## src/rtl/nn_sequencer.sv

```systemverilog
// Run controller: steps forward/backward layers per sample, weight update per batch, loops epochs.
// Requests are registered levels held until the engine's done; any engine may stall indefinitely.
module nn_sequencer #(
  parameter int NUM_LAYERS = 2,
  parameter int BATCH_SIZE = 16,
  parameter int EPOCH_W    = 8,
  localparam int LAYER_W   = (NUM_LAYERS > 1) ? $clog2(NUM_LAYERS) : 1,
  localparam int SAMPLE_W  = (BATCH_SIZE > 1) ? $clog2(BATCH_SIZE) : 1
) (
  input  logic                clk,
  input  logic                reset,
  input  logic                start,
  input  logic                train,
  input  logic                test,
  input  logic                abort,
  input  logic [EPOCH_W-1:0]  num_epochs,
  input  logic                fwd_done,
  input  logic                bwd_done,
  input  logic                upd_done,
  output logic                fwd_req,
  output logic                bwd_req,
  output logic                upd_req,
  output logic [LAYER_W-1:0]  layer_idx,
  output logic [SAMPLE_W-1:0] sample_idx,
  output logic [EPOCH_W-1:0]  epoch_idx,
  output logic                display_val,
  output logic                train_mode,
  output logic                busy,
  output logic                done
);

  localparam logic [LAYER_W-1:0]  LAST_LAYER  = LAYER_W'(NUM_LAYERS - 1);
  localparam logic [SAMPLE_W-1:0] LAST_SAMPLE = SAMPLE_W'(BATCH_SIZE - 1);

  typedef enum logic [2:0] {
    S_IDLE,
    S_FWD,
    S_BWD,
    S_UPD,
    S_DISP
  } state_t;

  state_t             state;
  logic               run_train;
  logic [EPOCH_W-1:0] epoch_last;
  logic               mode_next;

  // Same-cycle train/test inputs take effect for a run started in that cycle.
  assign mode_next = train | (~test & train_mode);

  always_ff @(posedge clk or negedge reset) begin
    if (!reset) begin
      train_mode <= 1'b0;
    end else begin
      train_mode <= mode_next;
    end
  end

  always_ff @(posedge clk or negedge reset) begin
    if (!reset) begin
      state       <= S_IDLE;
      run_train   <= 1'b0;
      epoch_last  <= '0;
      fwd_req     <= 1'b0;
      bwd_req     <= 1'b0;
      upd_req     <= 1'b0;
      layer_idx   <= '0;
      sample_idx  <= '0;
      epoch_idx   <= '0;
      display_val <= 1'b0;
      busy        <= 1'b0;
      done        <= 1'b0;
    end else begin
      display_val <= 1'b0;
      done        <= 1'b0;
      if (abort && state != S_IDLE) begin
        state      <= S_IDLE;
        fwd_req    <= 1'b0;
        bwd_req    <= 1'b0;
        upd_req    <= 1'b0;
        layer_idx  <= '0;
        sample_idx <= '0;
        epoch_idx  <= '0;
        busy       <= 1'b0;
      end else begin
        case (state)
          S_IDLE: begin
            if (start && !abort) begin
              state      <= S_FWD;
              fwd_req    <= 1'b1;
              busy       <= 1'b1;
              layer_idx  <= '0;
              sample_idx <= '0;
              epoch_idx  <= '0;
              run_train  <= mode_next;
              epoch_last <= (num_epochs == '0) ? '0 : num_epochs - EPOCH_W'(1);
            end
          end

          S_FWD: begin
            // A low request here is the one-cycle gap between consecutive layers.
            if (!fwd_req) begin
              fwd_req <= 1'b1;
            end else if (fwd_done) begin
              fwd_req <= 1'b0;
              if (layer_idx != LAST_LAYER) begin
                layer_idx <= layer_idx + LAYER_W'(1);
              end else if (run_train) begin
                state   <= S_BWD;
                bwd_req <= 1'b1;
              end else begin
                state       <= S_DISP;
                display_val <= 1'b1;
              end
            end
          end

          S_BWD: begin
            if (!bwd_req) begin
              bwd_req <= 1'b1;
            end else if (bwd_done) begin
              bwd_req <= 1'b0;
              if (layer_idx != '0) begin
                layer_idx <= layer_idx - LAYER_W'(1);
              end else begin
                state       <= S_DISP;
                display_val <= 1'b1;
              end
            end
          end

          S_DISP: begin
            if (sample_idx != LAST_SAMPLE) begin
              sample_idx <= sample_idx + SAMPLE_W'(1);
              layer_idx  <= '0;
              state      <= S_FWD;
              fwd_req    <= 1'b1;
            end else if (run_train) begin
              state   <= S_UPD;
              upd_req <= 1'b1;
            end else begin
              sample_idx <= '0;
              state      <= S_IDLE;
              busy       <= 1'b0;
              done       <= 1'b1;
            end
          end

          S_UPD: begin
            if (upd_req && upd_done) begin
              upd_req <= 1'b0;
              if (epoch_idx < epoch_last) begin
                epoch_idx  <= epoch_idx + EPOCH_W'(1);
                sample_idx <= '0;
                layer_idx  <= '0;
                state      <= S_FWD;
                fwd_req    <= 1'b1;
              end else begin
                state <= S_IDLE;
                busy  <= 1'b0;
                done  <= 1'b1;
              end
            end
          end

          default: begin
            state   <= S_IDLE;
            fwd_req <= 1'b0;
            bwd_req <= 1'b0;
            upd_req <= 1'b0;
            busy    <= 1'b0;
          end
        endcase
      end
    end
  end

endmodule
```

## config.mk

```make
export PLATFORM = asap7
export DESIGN_NAME = nn_sequencer
export DESIGN_NICKNAME = d
export VERILOG_FILES = /design/src/rtl/nn_sequencer.sv
export SDC_FILE = /design/constraint.sdc
export NUM_CORES = 1
export LEC_CHECK = 0
export BUFFER_PORTS_ARGS = -buffer_cell BUFx4_ASAP7_75t_R
export CORE_UTILIZATION = 48
export CORNER = BC
export CTS_BUF_LIST = BUFx8_ASAP7_75t_R BUFx16f_ASAP7_75t_R
export DETAILED_ROUTE_END_ITERATION = 10
export PLACE_DENSITY = 0.75
export SYNTH_ARGS = -nofsm -noshare
export SYNTH_HDL_FRONTEND = slang
export SYNTH_SLANG_ARGS = --single-unit
```

## constraint.sdc

```tcl
# times in ps, capacitances in fF
create_clock -name clk -period 330 [get_ports clk]
set_clock_uncertainty 10 [all_clocks]
set_input_delay 99 -clock clk [delete_from_list [all_inputs] [get_ports clk]]
set_output_delay 99 -clock clk [all_outputs]
set_load 2 [all_outputs]
```

== After elaboration in Yosys (flattened, before gate mapping) ==
Index checks and enable logic that the tools add are counted.

* $add $sub $neg: 5
* $lt $le $gt $ge: 1
* Equal/unequal tests: 25
* Multiplexer cells: 79
* Bitwise logic cells: 4
* Reductions and logical operators: 22

{| class="wikitable"
|+ Operators with widths
! kind !! number
|-
| $mux 1 || 46
|-
| $ne 3x3->1 const B || 15
|-
| $mux 8 || 5
|-
| $mux 3 || 10
|-
| $mux 4 || 6
|-
| $pmux 8 s2 || 1
|-
| $pmux 3 s5 || 1
|-
| $reduce_and 5->1 || 3
|-
| $pmux 4 s3 || 1
|-
| $pmux 1 s5 || 2
|-
| $reduce_and 9->1 || 1
|-
| $add 8x1->8 const B || 1
|-
| $logic_not 8->1 || 1
|-
| $lt 8x8->1 || 1
|-
| $ne 4x4->1 const B || 2
|-
| $reduce_and 4->1 || 2
|-
| $reduce_and 8->1 || 1
|-
| $sub 8x1->8 const B || 1
|-
| $eq 3x2->1 const B || 2
|-
| $ne 2x1->1 const B || 3
|-
| $pmux 1 s3 || 2
|-
| $reduce_and 6->1 || 1
|-
| $reduce_bool 3->1 || 2
|-
| $reduce_bool 6->1 || 1
|-
| 19 further kinds || 25
|}

* Flip-flop bits (word level): 32
* Input port bits: 17
* Word-level logic and storage cells: 149

== Logic depth before layout (Yosys ltp) ==
Gate-level depths: netlist (run 1).

* Depth after elaboration: 6
* Gate-level depth with buffers: 9
* Gate-level depth less buffers: 7

== Worst setup path before layout (run 1) ==
Ideal clock, no wire load.

* Path type: in2reg
* Start: in abort
* End: reg epoch_idx[4]
* Setup time: 14.8 ps
* Arrival time: 244.7 ps
* Required time: 305.2 ps
* Path slack: 60.5 ps
* Stages on the path: 9
* Cells stage by stage: BUFx6f -> INVx2 -> NAND2x1 -> AOI22x1 -> AND2x2 -> AND3x2 -> BUFx6f -> AO21x1 -> AND3x2

* Word-level cells in the longest chain between the ends: 4

{| class="wikitable"
|+ RTL lines
! item !! line !! RTL
|-
| start, declared || 15 || <nowiki>input logic abort,</nowiki>
|-
| $logic_not 1->1 || 88 || <nowiki>if (start && !abort) begin</nowiki>
|-
| $logic_and 1x1->1 || 88 ||
|-
| $ne 3x3->1 (no line) || -- ||
|-
| $reduce_and 4->1 (no line) || -- ||
|-
| end signal, assigned || 153 || <nowiki>epoch_idx <= epoch_idx + EPOCH_W'(1);</nowiki>
|-
| end, declared || 25 || <nowiki>output logic [EPOCH_W-1:0] epoch_idx,</nowiki>
|}

Parallel ways exist; a longest one is shown, timed or not.
A chain may end at the register's enable or synchronous reset.

== Final worst setup path (run 1) ==
* Start: reg state[0]
* End: reg epoch_idx[4]

* Word-level cells in the longest chain between the ends: 4

{| class="wikitable"
|+ RTL lines
! item !! line !! RTL
|-
| start, declared || 43 || <nowiki>state_t state;</nowiki>
|-
| start signal, assigned || 61 || <nowiki>state <= S_IDLE;</nowiki>
|-
| start signal, assigned || 77 || <nowiki>state <= S_IDLE;</nowiki>
|-
| start signal, assigned || 89 || <nowiki>state <= S_FWD;</nowiki>
|-
| $reduce_bool 3->1 || 76 || <nowiki>if (abort && state != S_IDLE) begin</nowiki>
|-
| $logic_and 1x1->1 || 76 ||
|-
| $ne 3x3->1 (no line) / $reduce_bool 3->1 (equally long branches) || -- ||
|-
| $reduce_and 4->1 (no line) || -- ||
|}

Parallel ways exist; a longest one is shown, timed or not.

==> summary.txt, run 1 <==
Detailed routing
  – WL/cell: 1.56 um
  – Starting DRT DRC Count: 67
  – Vias per cell: 6.60
  – DRT Pass-1 Iters: 3
  – Antenna viol nets, final: 0
  – Final wirelength: 596 um
  – # DRC: 0
  – Total number of vias: 2,516

STA
  – RSZ-0062 raised after global routing: no
  – Sum Neg Setup Slack: 0 ps
  – Fin crit period: 265 ps
  – Setup violations, final: 0
  – Rel. slew slack: 75.1%
  – Slew @ Worst Pin: 79.8 ps
  – Final Hold Fails: 0
  – Max Fclk: 3770 MHz
  – Final-report max-slew violation count: 0
  – Final Cycle Share: 80.3%

Global route
  – M4 GRT Util: 2.28%
  – Total gr overflow: 0
  – First-pass GRT wire length: 976 um
  – M3 Use GR: 12.7%
  – GRT Total Usage: 6.94%
  – Largest net degree at the start of global routing: 33
  – M2 Track Usage GR: 16.4%
  – Busiest grt layer: M2
  – Vias in the first global route: 2,149

Synth
  – Yosys warning count: 1
  – Post-synthesis sequential area ratio: 37.0%
  – Share of the synthesized area in the top cell type: 37.0%
  – Mapped cell area: 32.8 um2
  – Largest cells by area after synthesis: DFFASRHQNx1 37%, AO21x1 6.7%, OR3x1 5.3%, INVx1 3.9%, NAND2x1 3.7%
  – Average size of a mapped cell: 0.131 um2
  – #FFs+latches synth: 32
  – Post-Syn Instances: 250
  – Share of synthesized flip-flops with an asynchronous set or reset: 100%
  – Yosys top cell by area: DFFASRHQNx1
  – Yosys cell types: 38
  – Synth Flop Type: DFFASRHQNx1

Finish
  – Diodes inserted: 0
  – Share of layout cells above drive strength 1: 33.0%
  – Area grow syn2layout: 22.8%
  – NumNets Final: 337
  – Fin util: 60.6%

Setup path
  – Arr. time, crit path: 277 ps
  – Cell Chain, Critical Path: BUFx3 > NOR2x2 > AND3x2 > AOI22x1 > AND2x2 > AND3x2 > NAND3x1 > AND3x2
  – Worst setup EP type: register
  – CP bufs+invs: 1
  – R2r setup slk: 65 ps
  – Reg2reg start: state[0]
  – CP peak stage delay: 65 ps
  – CP delay by family, top: simple AND/OR/NAND/NOR gates
  – Critical Path Most Common Cell: AND3x2
  – Worst EP required: 342 ps
  – R2r endpoint: epoch_idx[4]
  – Cells on worst reg2reg path: 8
  – Max FO, Critical Path: 13
  – Slowest-stage cell, CP: DFFASRHQNx1
  – Crit start category: register
  – CP Class: register to register

Floorplan
  – Die Area: 105 um2
  – Die Y: 10.3 um
  – Core ar.: 66.5 um2
  – I/O pins: 37
  – Initial core utilization: 49.3%
  – Site Rows: 30
  – Die span in x: 10.3 um

Placement
  – Post-DP HPWL: 471 um
  – # port buffers: 36
  – GP Congestion: 0.545

Clock tree
  – Post-CTS setup buffers: 0
  – Worst-Skew Late Latency: 36 ps
  – Bufs on Longest Clock Path: 2
  – CTS resizes: 0
  – Clock Root Buffer: BUFx8
  – Clock transition at path regs: 11 ps
  – Total CTS buffers: 5
  – Hold-fix buffers, CTS: 0
  – CTS tree: done
  – CTS Sinks: 32
  – CTS H-tree lvls: 2

Power and ir drop
  – Leakage: 0.0218 uW
  – Peak VDD IR: 4.88 mV
  – P per Cell Area: 18,600 mW/mm2

Run
  – Max Cap Viol: 0

Min path
  – Hold wc startpoint: epoch_last[0]
  – Hold Path Sink: epoch_last[0]
  – Hold Path Depth: 1
  – Min-delay worst type: register to register

Run status
  – Status: complete, no violations
## worst reg2reg max path: cells and delay by family, from the launching register on
kind / cells / stage delay, ps
DFF: 1 / 65
buffers and inverters: 1 / 29
and+or+nand+nor: 6 / 134
AOI/OAI and AO/OA: 1 / 14
## metrics by stage
| step | instance area, um2 | worst slack (ps) | instances | hold WS [ps] | total power [uW] |
|---|---|---|---|---|---|
| 3_3_place_gp | 39.1 | 38.7 | 373 | 29.7 | 608 |
| 6_report | 40.3 | 65.1 | 381 | 31.0 | 748 |
| 4_1_cts | 40.3 | 66.5 | 381 | 30.3 | 749 |
| 2_1_floorplan | 34.2 | 60.5 | 281 | 27.9 | 552 |
| 3_5_place_dp | 39.1 | 35.3 | 373 | 30.0 | 611 |
| 5_1_grt | 40.3 | 57.0 | 381 | 31.9 | 772 |
## sequential cells by signal, summed over array words and instances (netlist names)
register and count:
state 3, train_mode 1, fwd_req 1, display_val 1, done 1, bwd_req 1, sample_idx 4, run_train 1
epoch_idx 8, layer_idx 1, epoch_last 8, busy 1, upd_req 1
## Yosys cell counts (2+ instances only)
cell / n
AND2x2: 9
AND3x1: 13
AND3x2: 5
AND4x1: 3
AO21x1: 25
AO21x2: 2
AO22x1: 2
AOI211x1: 2
AOI21x1: 8
AOI22x1: 2
BUFx2: 3
BUFx6f: 3
DFFASRHQNx1: 32
INVx1: 29
INVx2: 3
INVx3: 2
NAND2x1: 14
NAND3x1: 4
NOR2x1: 9
OA211x2: 5
OA21x2: 12
OAI21x1: 9
OAI22x1: 4
OR2x2: 8
OR3x1: 20
OR4x1: 6
XNOR2x2: 4
XOR2x2: 2
## how the worst max path moves through the flow
stage	from	end	slack (ps)	depth (start not counted)
after floorplan	abort	epoch_idx[4]	60	9
after global placement	abort	epoch_idx[4]	39	8
after detailed placement	abort	epoch_idx[4]	35	8
after CTS	state[0]	epoch_idx[4]	67	8
after global routing	state[0]	epoch_idx[4]	57	8
final	state[0]	epoch_idx[4]	65	8
## cell type report
class / count / area [um2]
tie cells: 32 / 1.40
fillers: 353 / 26.2
multi-input cells: 175 / 18.2
flip-flops and latches: 32 / 12.1
inverters: 35 / 1.68
clock inverters: 2 / 0.117
repair buffers: 39 / 3.94
well taps: 60 / 1.75
clock buffers: 6 / 1.05
## cell usage in the layout (no fill, tap or decap), types with 4 or more instances in the layout
master,netlist,final
AND2x2,9,9
AND3x1,13,13
AND3x2,5,5
AO21x1,25,25
AOI21x1,8,8
BUFx4,0,36
BUFx8,0,6
DFFASRHQNx1,32,32
INVx1,29,29
INVx2,3,5
NAND2x1,14,14
NAND3x1,4,4
NOR2x1,9,9
OA211x2,5,5
OA21x2,12,12
OAI21x1,9,9
OAI22x1,4,4
OR2x2,8,8
OR3x1,20,20
OR4x1,6,6
TIEHIx1,1,32
XNOR2x2,4,4
## power by group
part / total [uW] / switching (uW) / internal [uW]
clock: 138 / 54.1 / 83.8
sequential: 226 / 50.8 / 175
combinational: 384 / 189 / 195
## per-layer routing
metal | vias to the layer above | routed length [um]
M3 | 125 | 280
M7 | - | 0
M5 | 2 | 23
M2 | 1390 | 248
M1 | 974 | -
M6 | 0 | 0
M4 | 25 | 44
## cell families after synthesis
group,count (synthesis),share of synthesized area [%]
other cells,1,0.133
simple gates,93,26.7
fa+ha+maj,1,0.400
flops,32,37.0
xor+xnor,6,2.93
buf+inv,42,7.38
compound gates,75,25.5
Power figures use the tool's default switching activity.
==> inputs of run 2 (changes only) <==
==> constraint.sdc (replaced) <==
# times in ps, capacitances in fF
create_clock -name clk -period 250 [get_ports clk]
set_clock_uncertainty 10 [all_clocks]
set_input_delay 75 -clock clk [delete_from_list [all_inputs] [get_ports clk]]
set_output_delay 75 -clock clk [all_outputs]
set_load 2 [all_outputs]
==> summary.txt, run 2 (synthesized netlist as in run 1, its figures left out) <==
Power and ir drop
  – Share of total power in sequential cells: 29.3%
  – Net Sw Power: 393 uW
  – Pint: 622 uW
  – P per Cell Area: 24,200 mW/mm2
  – Sw Share: 38.7%
  – Leakage: 0.0238 uW
  – Clock power share: 17.8%
  – Combinational share of power: 52.9%
  – Peak VDD IR: 4.84 mV

Detailed routing
  – # DRC: 0
  – Antenna viol nets, final: 0
  – Final wirelength: 644 um
  – Vias per cell: 6.51
  – DRT Pass-1 Iters: 4
  – WL/cell: 1.61 um
  – Total number of vias: 2,604
  – Starting DRT DRC Count: 62

STA
  – Sum Neg Setup Slack: 0 ps
  – Rel. slew slack: 80.7%
  – Setup violations, final: 0
  – RSZ-0062 raised after global routing: no
  – Fin crit period: 236 ps
  – Max Fclk: 4240 MHz
  – Final Hold Fails: 0
  – Final Cycle Share: 94.4%
  – Final-report max-slew violation count: 0
  – Slew @ Worst Pin: 61.6 ps
  – Hold slack final: 31.2 ps

Setup path
  – Cell Chain, Critical Path: INVx1 > AND3x1 > OR3x1 > AND2x2 > AND3x2 > NAND3x1 > BUFx3 > OAI22x1
  – Crit start category: register
  – CP Class: register to register
  – Worst setup EP type: register
  – Reg2reg start: state[0]
  – Slowest-stage cell, CP: DFFASRHQNx1
  – Worst EP required: 261 ps
  – CP delay by family, top: simple AND/OR/NAND/NOR gates
  – CP peak stage delay: 64 ps
  – CP Launch Point: state[0]
  – Max FO, Critical Path: 10
  – CP bufs+invs: 2
  – Arr. time, crit path: 247 ps

Finish
  – Leading cell types in the layout, fill and taps excluded: 36 x BUFx4, 32 x DFFASRHQNx1, 32 x TIEHIx1, 29 x INVx1, 25 x AO21x1
  – Largest regs: epoch_idx x8, epoch_last x8, sample_idx x4
  – Area grow syn2layout: 28.0%
  – Diodes inserted: 0
  – NumNets Final: 356
  – Commonest non-fill, non-tap cell in the layout: BUFx4
  – Non-Filler Instances: 400
  – Fin util: 63.2%
  – Share of layout cells above drive strength 1: 36.8%
  – Fillers: 357

Clock tree
  – CTS resizes: 0
  – Post-CTS setup buffers: 0
  – CTS Sinks: 32
  – Bufs on Longest Clock Path: 2
  – Clock transition at path regs: 11 ps
  – Hold-fix buffers, CTS: 0
  – Worst-Skew Late Latency: 36 ps
  – CTS H-tree lvls: 2
  – CTS tree: done
  – Clock Root Buffer: BUFx8
  – Total CTS buffers: 5

Floorplan
  – Die Y: 10.3 um
  – Die span in x: 10.3 um
  – Core ar.: 66.5 um2
  – Initial core utilization: 49.3%
  – I/O pins: 37
  – Die Area: 105 um2
  – Site Rows: 30

Global route
  – M2 Track Usage GR: 17.3%
  – First-pass GRT wire length: 1.08 mm
  – Vias in the first global route: 2,388
  – GRT Total Usage: 7.76%
  – M4 GRT Util: 2.43%
  – M3 Use GR: 15.5%
  – Busiest grt layer: M2
  – Total gr overflow: 0
  – Largest net degree at the start of global routing: 33

Min path
  – Hold wc startpoint: epoch_last[0]
  – Min-delay worst type: register to register

Placement
  – Cell count after placement: 392
  – # port buffers: 36
  – GP Congestion: 0.533
  – Post-DP HPWL: 520 um

Run status
  – Status: complete, no violations

Run
  – Max Cap Viol: 0
[run 2: routing by layer]
| layer | up-vias | wire length (um) |
|---|---|---|
| M4 | 27 | 62 |
| M2 | 1401 | 238 |
| M1 | 1012 | - |
| M5 | 0 | 22 |
| M3 | 164 | 321 |
| M7 | - | 0 |
| M6 | 0 | 0 |
[run 2: final timing paths]
check / depth (start not counted) / slack [ps] / to
max: 8 / 14 / epoch_idx[7]
min: 1 / 31 / epoch_last[0]
max reg2reg: 8 / 14 / epoch_idx[7]
min reg2reg: 1 / 31 / epoch_last[0]
max in group asynchronous: 1 / 175 / epoch_idx[2]
min in group asynchronous: 1 / 38 / sample_idx[2]
[run 2: power groups by stage]
| stage | registers (uW) | clock network, uW | logic (uW) |
|---|---|---|---|
| detailed placement | 301 | 0 | 535 |
| global placement | 298 | 0 | 530 |
| CTS | 298 | 182 | 536 |
| finish | 297 | 181 | 536 |
| global route | 301 | 188 | 559 |
| floorplan | 286 | 0 | 443 |
[run 2: cell type report]
class	instances	area, um2	area share (%)
tap	60	1.75	4.17
multi-input combinational	175	18.2	43.4
timing repair buffer	58	5.66	13.5
clock inverter	2	0.117	0.278
inverter	35	1.68	3.99
sequential	32	12.1	28.9
tie	32	1.40	3.33
clock buffer	6	1.05	2.50
[run 2: worst reg2reg max path, stage delays in order (launching register included)]
cell and delay (ps):
DFFASRHQNx1 64, INVx1 21, AND3x1 24, OR3x1 14, AND2x2 14, AND3x2 35, NAND3x1 13, BUFx3 17
OAI22x1 10
[run 2: through the flow]
step                worst slack (ps)  power [uW]  area [um2]
floorplan                       4.49         728        34.2
global placement               -4.99         829        40.8
detailed placement             -7.62         836        40.8
CTS                             16.6        1020        42.0
global route                    9.66        1050        42.0
finish                          13.9        1010        42.0
==> inputs of run 3 (changes only) <==
--- a/config.mk
+++ b/config.mk
@@ -6,11 +6,11 @@
 export NUM_CORES = 1
 export LEC_CHECK = 0
 export BUFFER_PORTS_ARGS = -buffer_cell BUFx4_ASAP7_75t_R
-export CORE_UTILIZATION = 48
+export CORE_UTILIZATION = 58
 export CORNER = BC
 export CTS_BUF_LIST = BUFx8_ASAP7_75t_R BUFx16f_ASAP7_75t_R
 export DETAILED_ROUTE_END_ITERATION = 10
-export PLACE_DENSITY = 0.75
+export PLACE_DENSITY = 0.87
 export SYNTH_ARGS = -nofsm -noshare
 export SYNTH_HDL_FRONTEND = slang
 export SYNTH_SLANG_ARGS = --single-unit
==> summary.txt, run 3 (synthesized netlist as in run 1, its figures left out) <==
Run status
  – Status: complete, no violations

STA
  – Final Cycle Share: 94.0%
  – Max Fclk: 4250 MHz
  – Final-report max-slew violation count: 0
  – Rel. slew slack: 79.8%
  – Setup violations, final: 0
  – Fin crit period: 235 ps
  – Final Hold Fails: 0
  – RSZ-0062 raised after global routing: no
  – Slew @ Worst Pin: 64.7 ps

Clock tree
  – Worst-Skew Late Latency: 36 ps
  – CTS H-tree lvls: 2
  – CTS Sinks: 32
  – CTS resizes: 0
  – CTS tree: done
  – Clock Root Buffer: BUFx8
  – Bufs on Longest Clock Path: 2
  – Clock transition at path regs: 11 ps
  – Total CTS buffers: 5
  – Post-CTS setup buffers: 0
  – Hold-fix buffers, CTS: 0

Finish
  – Commonest non-fill, non-tap cell in the layout: BUFx4
  – NumNets Final: 352
  – Leading cell types in the layout, fill and taps excluded: 36 x BUFx4, 32 x DFFASRHQNx1, 32 x TIEHIx1, 30 x INVx1, 25 x AO21x1
  – Fillers: 300
  – Multi-input gate area: 18.2 um2
  – Diodes inserted: 0
  – Area grow syn2layout: 26.0%
  – Sequential Area: 12.1 um2
  – Fin util: 76.1%
  – Share of layout cells above drive strength 1: 35.7%
  – Design area: 41.3 um2
  – Largest regs: epoch_idx x8, epoch_last x8, sample_idx x4
  – Non-Filler Instances: 390

Global route
  – Largest net degree at the start of global routing: 33
  – Vias in the first global route: 2,338
  – GRT Total Usage: 8.85%
  – Total gr overflow: 0
  – First-pass GRT wire length: 1.02 mm

Floorplan
  – Die Y: 9.52 um
  – I/O pins: 37
  – Site Rows: 27
  – Initial core utilization: 60.4%
  – Core ar.: 54.3 um2
  – Die span in x: 9.52 um
  – Die Area: 90.6 um2

Setup path
  – Worst EP required: 263 ps
  – R2r endpoint: epoch_idx[0]
  – Arr. time, crit path: 248 ps
  – R2r setup slk: 15 ps
  – Crit start category: register
  – Max FO, Critical Path: 10
  – Reg2reg start: epoch_idx[5]
  – CP Class: register to register
  – Worst setup EP type: register
  – Cells on worst reg2reg path: 8

Detailed routing
  – DRT Pass-1 Iters: 3
  – Final wirelength: 609 um
  – Antenna viol nets, final: 0
  – Starting DRT DRC Count: 42
  – Vias per cell: 6.61
  – Total number of vias: 2,576
  – WL/cell: 1.56 um
  – # DRC: 0

Min path
  – Hold wc startpoint: epoch_last[2]
  – Hold Path Depth: 1
  – Hold Path Sink: epoch_last[2]
  – Min-delay worst type: register to register

Placement
  – Area after DPL: 40.3 um2
  – # port buffers: 36
  – Cell count after placement: 382
  – GP Congestion: 0.558
  – Post-DP HPWL: 505 um

Power and ir drop
  – Tot Pwr: 999 uW
  – Leakage: 0.0232 uW
  – Peak VDD IR: 6.83 mV
  – P per Cell Area: 24,200 mW/mm2

Run
  – Max Cap Viol: 0
[run 3: cell types whose count changed in the layout (fill, tap and decap cells not counted)]
cell / previous run / this run
BUFx3: 21 / 17
BUFx8: 6 / 5
INVx1: 29 / 30
INVx2: 5 / 4
INVx3: 2 / 3
[run 3: power by group]
| part | switching (uW) | internal [uW] |
|---|---|---|
| Clock | 70.0 | 94.5 |
| Sequential | 66.1 | 232 |
| Combinational | 257 | 280 |
| Total | 393 | 606 |
[run 3: worst max-delay path by stage]
| stage | startpoint | to | cells after the start |
|---|---|---|---|
| after detailed placement | abort | epoch_idx[0] | 9 |
| after global routing | epoch_idx[5] | epoch_idx[0] | 8 |
| after floorplan | abort | epoch_idx[4] | 9 |
| final | epoch_idx[5] | epoch_idx[0] | 8 |
| after global placement | abort | epoch_idx[0] | 9 |
| after CTS | epoch_idx[5] | epoch_idx[0] | 8 |
[run 3: layout make-up]
type | count | area share [%]
Tap cell | 54 | 3.81
Sequential cell | 32 | 29.3
Clock inverter | 3 | 0.423
Timing Repair Buffer | 54 | 12.8
Multi-Input combinational cell | 175 | 44.0
Tie cell | 32 | 3.39
Inverter | 35 | 4.06
Clock buffer | 5 | 2.12
[run 3: critical path, stage by stage, from the launching register on]
cell,delay [ps]
DFFASRHQNx1,57
XNOR2x2,28
AND4x1,25
AND2x2,18
OAI21x1,11
AND3x2,26
BUFx6f,19
AOI21x1,8
OA21x2,17
[run 3: per-layer routing]
metal  track usage [%]  up-vias  part of all wire [%]  wire length, um
M3                17.5      153                    50              304
M7                   0        -                     0                0
M1                   -     1004                     -                -
M5                2.50        0                   2.8               17
M2                19.8     1392                    37              224
M4                3.54       27                    11               64
M6                   0        0                     0                0
[run 3: through the flow]
stage               TNS (ps)  hold slack, ps  setup WS, ps
floorplan                  0            27.9          4.49
global placement       -26.2            29.4         -6.43
detailed placement     -48.4            29.8         -9.15
CTS                        0            30.1          17.0
global route               0            30.7          8.78
finish                     0            30.4          14.9
